File: src/rtl/onehot_stream_decoder.sv
// rtl/onehot_stream_decoder.sv - streaming binary-to-one-hot decoder with 2-entry skid buffer and saturating word counter
// Optional feature macro: DEC_PARITY_EN (adds in_par/par_err, drops words with bad even parity)
module onehot_stream_decoder #(
  parameter int CODE_W = 2,
  parameter int CNT_W  = 8,
  localparam int N_OUT = 2 ** CODE_W
) (
  input  logic              clk,
  input  logic              rst_n,
  input  logic              in_valid,
  output logic              in_ready,
  input  logic [CODE_W-1:0] in_code,
`ifdef DEC_PARITY_EN
  input  logic              in_par,
  output logic              par_err,
`endif
  output logic              out_valid,
  input  logic              out_ready,
  output logic [N_OUT-1:0]  out_onehot,
  output logic [CODE_W-1:0] out_code,
  input  logic              cnt_clr,
  output logic [CNT_W-1:0]  word_cnt
);

  // Stage occupancy: output register only, or output register plus skid.
  typedef enum logic [1:0] {
    ST_EMPTY = 2'd0,
    ST_ONE   = 2'd1,
    ST_TWO   = 2'd2
  } state_t;

  state_t             state_q, state_d;
  logic [CODE_W-1:0]  out_code_q, out_code_d;
  logic [CODE_W-1:0]  skid_code_q, skid_code_d;
  logic [CNT_W-1:0]   cnt_q, cnt_d;

  logic accept;
  logic consume;
  logic code_ok;
  logic fwd;

  // Ready depends only on registered occupancy, so no path from out_ready.
  assign in_ready  = (state_q != ST_TWO);
  assign out_valid = (state_q != ST_EMPTY);
  assign accept    = in_valid & in_ready;
  assign consume   = out_valid & out_ready;
  assign fwd       = accept & code_ok;

  assign out_code   = out_code_q;
  assign out_onehot = out_valid ? ({{(N_OUT-1){1'b0}}, 1'b1} << out_code_q) : '0;
  assign word_cnt   = cnt_q;

`ifdef DEC_PARITY_EN
  logic par_err_q, par_err_d;

  assign code_ok = ~(^{in_code, in_par});
  assign par_err = par_err_q;

  // Sticky flag: any accepted word with odd overall parity sets it until reset.
  always_comb begin
    par_err_d = par_err_q | (accept & ~code_ok);
  end

  // Parity error flag register.
  always_ff @(posedge clk) begin
    if (!rst_n) par_err_q <= 1'b0;
    else        par_err_q <= par_err_d;
  end
`else
  assign code_ok = 1'b1;
`endif

  // Occupancy next-state and data steering; skid always drains before new input.
  always_comb begin
    state_d     = state_q;
    out_code_d  = out_code_q;
    skid_code_d = skid_code_q;
    case (state_q)
      ST_EMPTY: begin
        if (fwd) begin
          out_code_d = in_code;
          state_d    = ST_ONE;
        end
      end
      ST_ONE: begin
        if (consume) begin
          if (fwd) out_code_d = in_code;
          else     state_d    = ST_EMPTY;
        end else if (fwd) begin
          skid_code_d = in_code;
          state_d     = ST_TWO;
        end
      end
      ST_TWO: begin
        if (consume) begin
          out_code_d = skid_code_q;
          state_d    = ST_ONE;
        end
      end
      default: state_d = ST_EMPTY;
    endcase
  end

  // Delivered-word counter: clear wins over increment, saturates at all-ones.
  always_comb begin
    cnt_d = cnt_q;
    if (cnt_clr)                            cnt_d = '0;
    else if (consume && (cnt_q != '1))      cnt_d = cnt_q + CNT_W'(1);
  end

  // Pipeline and counter registers.
  always_ff @(posedge clk) begin
    if (!rst_n) begin
      state_q     <= ST_EMPTY;
      out_code_q  <= '0;
      skid_code_q <= '0;
      cnt_q       <= '0;
    end else begin
      state_q     <= state_d;
      out_code_q  <= out_code_d;
      skid_code_q <= skid_code_d;
      cnt_q       <= cnt_d;
    end
  end

endmodule

File: config.mk
export PLATFORM = ihp-sg13g2
export DESIGN_NAME = onehot_stream_decoder
export DESIGN_NICKNAME = d
export VERILOG_FILES = /design/src/rtl/onehot_stream_decoder.sv
export SDC_FILE = /design/constraint.sdc
export NUM_CORES = 1
export LEC_CHECK = 0
export BUFFER_PORTS_ARGS = -buffer_cell sg13g2_buf_1
export CAP_MARGIN = 20
export CORE_AREA = 20 20 83 86
export CTS_CLUSTER_SIZE = 5
export DETAILED_ROUTE_END_ITERATION = 8
export DIE_AREA = 0 0 103 106
export PLACE_DENSITY_LB_ADDON = 0.08
export RECOVER_POWER = 25
export REMOVE_ABC_BUFFERS = 1
export SLEW_MARGIN = 0
export SYNTH_ARGS = -nofsm -noshare
export SYNTH_HDL_FRONTEND = slang
export SYNTH_SLANG_ARGS = --single-unit
File: constraint.sdc
create_clock -name clk -period 1.4 [get_ports clk]
set_clock_uncertainty 0.1 [all_clocks]
set_input_delay 0.07 -clock clk [delete_from_list [all_inputs] [get_ports clk]]
set_output_delay 0.07 -clock clk [all_outputs]
set_load 0.02 [all_outputs]
Yosys cells after proc, flatten, opt, wreduce, memory -nomap -nowiden
Cells that the tools add are included.
{"block": "word_totals", "register_bits": 14, "latchBits": 0, "ramBits": 0, "rom_bits": 0, "input_bits": 7, "out_inout_bits": 16, "word_cells": 38, "n_memories": 0}
{"block": "classes", "addsub": 1, "n_mul": 0, "div_mod_pow": 0, "magnitude_cmp": 0, "n_eq_ne": 9, "shift": 1, "mux": 11, "bitwise": 4, "reduce_logical": 8}
{"op": "2-to-1 mux 2 bit", "n": 8}
{"op": "case mux 2 bit (3 select lines)", "n": 2}
{"op": "adder 8 x 1 -> 8 bit, second input constant", "n": 1}
{"op": "!= test 2 bit, second input constant", "n": 4}
{"op": "!= test 8 bit, second input constant", "n": 1}
{"op": "!= test 3 bit, second input constant", "n": 2}
{"op": "AND reduction 3 bit", "n": 2}
{"op": "2-to-1 mux 4 bit", "n": 1}
{"op": "AND reduction 4 bit", "n": 1}
{"op": "<< shifter 1 x 2 -> 4 bit, first input constant", "n": 1}
{"op": "nonzero test 3 bit", "n": 1}
{"op": "AND 1 bit", "n": 2}
{"op": "equality test 2 x 1 -> 1 bit, second input constant", "n": 1}
{"op": "equality test 2 bit, second input constant", "n": 1}
{"op": "logical NOT 2 bit", "n": 1}
{"op": "NOT 1 bit", "n": 2}
{"op": "nonzero test 2 bit", "n": 1}
{"op": "OR reduction 2 bit", "n": 1}
{"op": "logical AND 1 bit", "n": 1}

Longest topological paths before layout
Gate-level depths: netlist of the first run.
{"block": "logic_depth", "ltp_word": 5, "mapped_depth": 4, "depth_no_buf": 4}

Worst setup path after synthesis of the first run
No wires, ideal clock.
{"block": "synth_path", "path_type": "register to register", "start": "register cnt_q[2], in the netlist word_cnt[2]", "end": "register cnt_q[6], in the netlist word_cnt[6]", "setup_time_ns": 0.125, "arrival_time_ns": 0.835, "t_required_ns": 1.175, "slack_ns": 0.340, "stages_incl_launch_ff": 5, "n_path_buf": 0, "synth_period_minus_slack_ns": 1.060, "cell_sequence": "dfrbpq_1 -> nand4_1 -> nor3_2 -> and4_1 -> nor3_1"}
{"block": "synth_between", "elab_chain_cells": 2, "word_cells_on_any_way": 3, "classes_between": "1 x add/sub; 1 x eq/ne; 1 x reduce/logical"}
{"item": "start, declared", "line": "35", "source": "logic [CNT_W-1:0] cnt_q, cnt_d;"}
{"item": "start signal, assigned", "line": "122", "source": "cnt_q <= cnt_d;"}
{"item": "branches (longest 2 deep; another with adder 8 x 1 -> 8 bit)"}
Parallel ways; which one is timed is not known.
A chain may end at the register's enable or synchronous reset.

Worst setup path after layout of the first run
{"block": "layout_path", "start": "register state_q[1]", "end": "register cnt_q[6], in the netlist word_cnt[6]"}
{"block": "layout_between", "elab_chain_cells": 3}
{"item": "start, declared", "line": "32", "source": "state_t state_q, state_d;"}
{"item": "start signal, assigned", "line": "119", "source": "state_q <= state_d;"}
{"item": "nonzero test 2 bit", "line": "44", "source": "assign out_valid = (state_q != ST_EMPTY);"}
{"item": "AND 1 bit", "line": "46", "source": "assign consume = out_valid & out_ready;"}
{"item": "logical AND 1 bit", "line": "108", "source": "else if (consume && (cnt_q != '1)) cnt_d = cnt_q + CNT_W'(1);"}
Every way passes these cells.

==> flow_summary.json, run 1 <==
{
  "dp.cells": 125,
  "slew_headroom_pct": 87.5,
  "drtIter0Drc": 18,
  "min_path_type": "input pin to flop",
  "grt_pass1_vias": 664,
  "die_area_sq_um": 10900,
  "cts_max_level": 1,
  "drv_fanout": 0,
  "antennaDiodeCount": 0,
  "final_cell_mix": "22 x buf_1, 14 x dfrbpq_1, 14 x tiehi",
  "vias": 675,
  "cts_buffers": 3,
  "clk_path_buf_depth": 2,
  "slew_viol_final": 0,
  "nets": 137,
  "finalWeightedCongestion": 0.532,
  "pwr-share-comb_pct": 8.5,
  "coreArea_sq_um": 3770,
  "path_clk_slew_ps": 80,
  "pwr-share-seq_pct": 74.8,
  "fin_util_pct": 45.1,
  "rows": 16,
  "drc": 0,
  "ys_ff_latch": 14,
  "clock.fmax_ghz": 0.904,
  "synth_area_leaders": "dfrbpq_1 48%, mux2_1 7.7%, a21oi_1 5.1%",
  "worst_setup_path_end_kind": "flop",
  "num_tap_cells": 0,
  "start_util_pct": 37.6,
  "min_period_ps": 1110,
  "pin_count": 23,
  "p_switching_w": 0.000124,
  "vdd_ir_drop_max_v": 0.00241,
  "cts_resized": 0,
  "wire_per_inst_um": 19.4,
  "leakagePower_nw": 130,
  "status": "finished clean",
  "cts_sinks": 14,
  "worst_path_max_delay_cell": "dfrbpq_1",
  "ys_types": 17,
  "yosys.area.top_type": "dfrbpq_1",
  "cts_hold_buffers": 0,
  "fin_cells": 128,
  "crit_required_ps": 1360,
  "rsz0062_at_grt": "false",
  "period_share_pct": 79.0,
  "fp.dieW_um": 103,
  "cts.root.buffer_cell": "buf_2",
  "clkPwrFrac_pct": 16.7,
  "internal-power_w": 0.000615,
  "seq_area_frac_synth_pct": 48.3,
  "grt_max_degree": 9,
  "grt_first_pass_wirelength_mm": 3.97,
  "dpl.hpwl_mm": 2.06,
  "final_common_cell": "buf_1",
  "cap_violations": 0,
  "track_usage_pct": 3.33,
  "antenna_found_initial": 0,
  "path_cells": "o21ai_1 > nor3_2 > and4_1 > nor3_1",
  "die_y_um": 106,
  "finalWirelength_mm": 2.48,
  "avgSynthCellArea_sq_um": 15.8,
  "pwr_density_cell_nw_per_um2": 434,
  "finalHoldViolCount": 0,
  "critPathMaxFanout": 8,
  "cts_setup_buffers": 0,
  "syn_to_final_growth_pct": 19.8,
  "setup-violations-final": 0,
  "final_layout_size_suffix_gt1_share_pct": 4.69,
  "grt.overflow.total": 0,
  "synth_top_area_share_pct": 48.3,
  "clk_latency_ps": 170,
  "ant_nets": 0,
  "crit_type": "flop to flop",
  "routed_via_density": 5.27,
  "cp-start-kind": "flop",
  "tightest_slew_ps": 313,
  "worstPathArrival_ps": 1060,
  "cpPeakStageDelay_ps": 270,
  "netlist_area_sq_um": 1420,
  "cts_tree": "done",
  "swShare_pct": 16.8,
  "dr.pass1.iters": 2,
  "finalSetupTns_ps": 0,
  "syn_inst": 90,
  "io_buffer_count": 22,
  "ys.warnings.count": 1
}
worst paths after layout:
| path | from | endpoint | slack (ps) | cells past startpoint |
|---|---|---|---|---|
| setup / recovery | state_q[1]$_SDFFE_PN0P_ | word_cnt[6]$_SDFFE_PP0P_ | 290 | 4 |
| hold / removal | rst_n | state_q[1]$_SDFFE_PN0P_ | 10 | 3 |
| setup reg to reg | state_q[1]$_SDFFE_PN0P_ | word_cnt[6]$_SDFFE_PP0P_ | 290 | 4 |
| hold reg to reg | word_cnt[1]$_SDFFE_PP0P_ | word_cnt[1]$_SDFFE_PP0P_ | 230 | 2 |
critical path, delay by kind of cell, from the launching register on:
family / cells / cell delay (ps)
AO/OA/AOI/OAI: 1 / 210
flip-flops: 1 / 270
AND/OR/NAND/NOR: 3 / 410
final cells by class:
cell class | count | area (sq um)
Fill cell | 248 | 2070
Sequential cell | 14 | 686
Multi-Input combinational cell | 67 | 684
Timing Repair Buffer | 22 | 160
Tie cell | 14 | 102
Inverter | 8 | 43.5
Clock buffer | 3 | 27.2
synth_stat cells:
cell	number
dfrbpq_1	14
nor2_1	10
a21oi_1	8
inv_1	8
nor3_1	8
mux2_1	6
nand2_1	6
and2_1	5
nand2b_1	5
nor2b_1	5
and3_1	3
nand4_1	3
nor3_2	3
and4_1	2
o21ai_1	2
a22oi_1	1
tiehi	1
per-layer routing:
metal   track usage (%)  routed length (um)
Metal3             5.99                1240
Metal4                0                   9
Metal2             7.54                1230
Metal5                0                   0
registers in the layout, summed over array words and instances, names as in the netlist:
name / cells
state_q: 2
skid_code_q: 2
word_cnt: 8
out_code: 2
logic make-up after synthesis:
family | share of synthesized area (%)
mux | 7.66
simple gates | 33.3
buf+inv | 3.07
compound gates | 7.15
other cells | 0.511
flops | 48.3
power groups by stage:
stage / Combinational (W) / Clock (W) / Sequential [W]
CTS: 0.0000639 / 0.000132 / 0.000552
detailed placement: 0.0000636 / 0 / 0.000566
global route: 0.0000709 / 0.000144 / 0.000552
floorplan: 0.0000413 / 0 / 0.000566
finish: 0.0000631 / 0.000123 / 0.000553
global placement: 0.0000632 / 0 / 0.000565
per-stage QoR:
stage               area [sq um]  hold slack, ps  total power [W]  setup WS, ps
floorplan                   1520            55.5         0.000608           340
detailed placement          1670             206         0.000629           306
global route                1700            22.6         0.000766           202
finish                      1700            14.9         0.000739           294
CTS                         1700            14.3         0.000747           285
global placement            1670             204         0.000628           318
No activity file was read; power rests on OpenSTA's default activity.
==> inputs of run 2 (changes only) <==
- ABC_AREA: unset -> 1
- clock period: 1.4 -> 1.2 ns (I/O delays scaled with it)
==> flow_summary.json, run 2 <==
{
  "status": "finished clean",
  "slew_headroom_pct": 93.8,
  "drv_fanout": 0,
  "coreArea_sq_um": 3770,
  "avgSynthCellArea_sq_um": 13.9,
  "crit_cells": 7,
  "cts_tree": "done",
  "clk_latency_ps": 180,
  "die_y_um": 106,
  "synth_top_area_share_pct": 48.7,
  "drc": 0,
  "setup-violations-final": 0,
  "nets": 158,
  "fillers": 246,
  "path_buf_inv": 1,
  "finalWirelength_mm": 2.64,
  "path_delay_family": "simple AND/OR/NAND/NOR gates",
  "final_cell_mix": "28 x buf_1, 19 x inv_1, 14 x dfrbpq_1, 14 x tiehi, 13 x a21oi_1",
  "worstPathArrival_ps": 1050,
  "grt_pass1_vias": 776,
  "grt_max_degree": 9,
  "cp-start-kind": "flop",
  "clock.fmax_ghz": 0.908,
  "final_common_cell": "buf_1",
  "netlist_area_sq_um": 1410,
  "worst_setup_path_end_kind": "flop",
  "cts.root.buffer_cell": "buf_2",
  "vdd_ir_drop_max_v": 0.00290,
  "leakagePower_nw": 124,
  "start_util_pct": 37.3,
  "antennaDiodeCount": 0,
  "fp.dieW_um": 103,
  "finalSetupTns_ps": 0,
  "synth_most_common_cell": "inv_1",
  "pin_count": 23,
  "dpl.hpwl_mm": 2.14,
  "die_area_sq_um": 10900,
  "worst_path_max_delay_cell": "dfrbpq_1",
  "crit_type": "flop to flop",
  "grt_first_pass_wirelength_mm": 4.46,
  "tightest_slew_ps": 154,
  "r2r_cells": 7,
  "crit_required_ps": 1150,
  "cap_violations": 0,
  "period_share_pct": 91.8,
  "pwr_density_cell_nw_per_um2": 514,
  "slew_viol_final": 0,
  "ys_types": 18,
  "largest_reg_flops": 8,
  "min_period_ps": 1100,
  "dr.pass1.iters": 4,
  "cts_sinks": 14,
  "cts_buffers": 3,
  "path_clk_slew_ps": 80,
  "syn_inst": 101,
  "num_tap_cells": 0,
  "drtIter0Drc": 48,
  "grt.overflow.total": 0,
  "cpPeakStageDelay_ps": 240,
  "clk_path_buf_depth": 2,
  "rows": 16,
  "cpMostUsedCell": "nand2_2",
  "seq_area_frac_synth_pct": 48.7,
  "ant_nets": 0,
  "io_buffer_count": 22,
  "ys_ff_latch": 14,
  "yosys.area.top_type": "dfrbpq_1",
  "wire_per_inst_um": 17.7,
  "critPathMaxFanout": 7,
  "synth_area_leaders": "dfrbpq_1 49%, a21oi_1 8.4%, inv_1 7.3%",
  "ys.flop_type": "dfrbpq_1",
  "final_layout_size_suffix_gt1_share_pct": 6.71,
  "min_path_type": "input pin to flop",
  "finalWeightedCongestion": 0.505,
  "synthTopCellsByCount": "19 x inv_1, 14 x dfrbpq_1, 13 x a21oi_1, 12 x nor2_1, 10 x nand2_1",
  "syn_to_final_growth_pct": 28.2,
  "finalHoldViolCount": 0,
  "routed_via_density": 5.03,
  "path_cells": "nand2_2 > nor3_2 > nand4_1 > buf_2 > nand2_2 > nand2_1 > a21oi_1",
  "vias": 749,
  "track_usage_pct": 3.73,
  "whs_ps": 8.63,
  "ys.warnings.count": 1,
  "rsz0062_at_grt": "false",
  "cts_max_level": 1,
  "antenna_found_initial": 0,
  "whs_path_depth": 3
}
run 2: worst min-delay path: stages:
cell and delay [ps]:
buf_1 110, o21ai_1 60, a21oi_1 30
run 2: cell type report:
type | instances | area, sq um | share of cell area, %
Tie cell | 14 | 102 | 5.63
Inverter | 19 | 103 | 5.73
Sequential cell | 14 | 686 | 38.0
Clock buffer | 3 | 27.2 | 1.51
Multi-Input combinational cell | 67 | 626 | 34.7
Timing Repair Buffer | 32 | 261 | 14.5
run 2: stage by stage:
| stage | total power (W) | worst slack, ps | instance area, sq um | util, % | std cells |
|---|---|---|---|---|---|
| 3_5_place_dp | 0.000788 | 35.1 | 1680 | 44.6 | 139 |
| 6_report | 0.000929 | 98.5 | 1810 | 47.8 | 149 |
| 4_1_cts | 0.000931 | 9.54 | 1760 | 46.6 | 145 |
| 2_1_floorplan | 0.000749 | 67.6 | 1500 | - | 114 |
| 5_1_grt | 0.000968 | 4.87 | 1810 | 47.8 | 149 |
| 3_3_place_gp | 0.000785 | 70.6 | 1680 | 44.6 | 139 |
run 2: metal layers:
| metal | share of wire (%) | global-route usage [%] | wire length [um] |
|---|---|---|---|
| Metal3 | 47 | 6.09 | 1240 |
| Metal2 | 52 | 9.29 | 1370 |
| Metal4 | 0.53 | 0 | 14 |
| Metal5 | 0.57 | 0 | 15 |
run 2: power by group:
part | switching [W] | internal [W]
Sequential | 0.0000119 | 0.000651
Combinational | 0.0000805 | 0.0000431
Clock | 0.0000919 | 0.0000505
run 2: kinds of logic (layout without fill, tap and decap cells):
group / after synthesis / after routing / share of synthesized area (%)
compound gates: 22 / 22 / 14.3
xor+xnor: 4 / 4 / 4.12
buf+inv: 19 / 54 / 7.35
flops: 14 / 14 / 48.7
other cells: 1 / 14 / 0.515
simple gates: 41 / 41 / 25.0
run 2: final timing paths:
path	from	end	slack, ps
hold / removal	rst_n	state_q[0]$_SDFFE_PN0P_	9
hold reg to reg	word_cnt[7]$_SDFFE_PP0P_	word_cnt[7]$_SDFFE_PP0P_	220
setup reg to reg	word_cnt[1]$_SDFFE_PP0P_	word_cnt[2]$_SDFFE_PP0P_	100
setup / recovery	word_cnt[1]$_SDFFE_PP0P_	word_cnt[2]$_SDFFE_PP0P_	100
run 2: timing repair:
item / in CTS / in global routing
endpoints found under the hold margin: 3 / 0
hold buffers: 3 / 0
setup endpoints to repair: 0 / 8
gates resized for setup: 0 / 3
setup buffers: 0 / 4
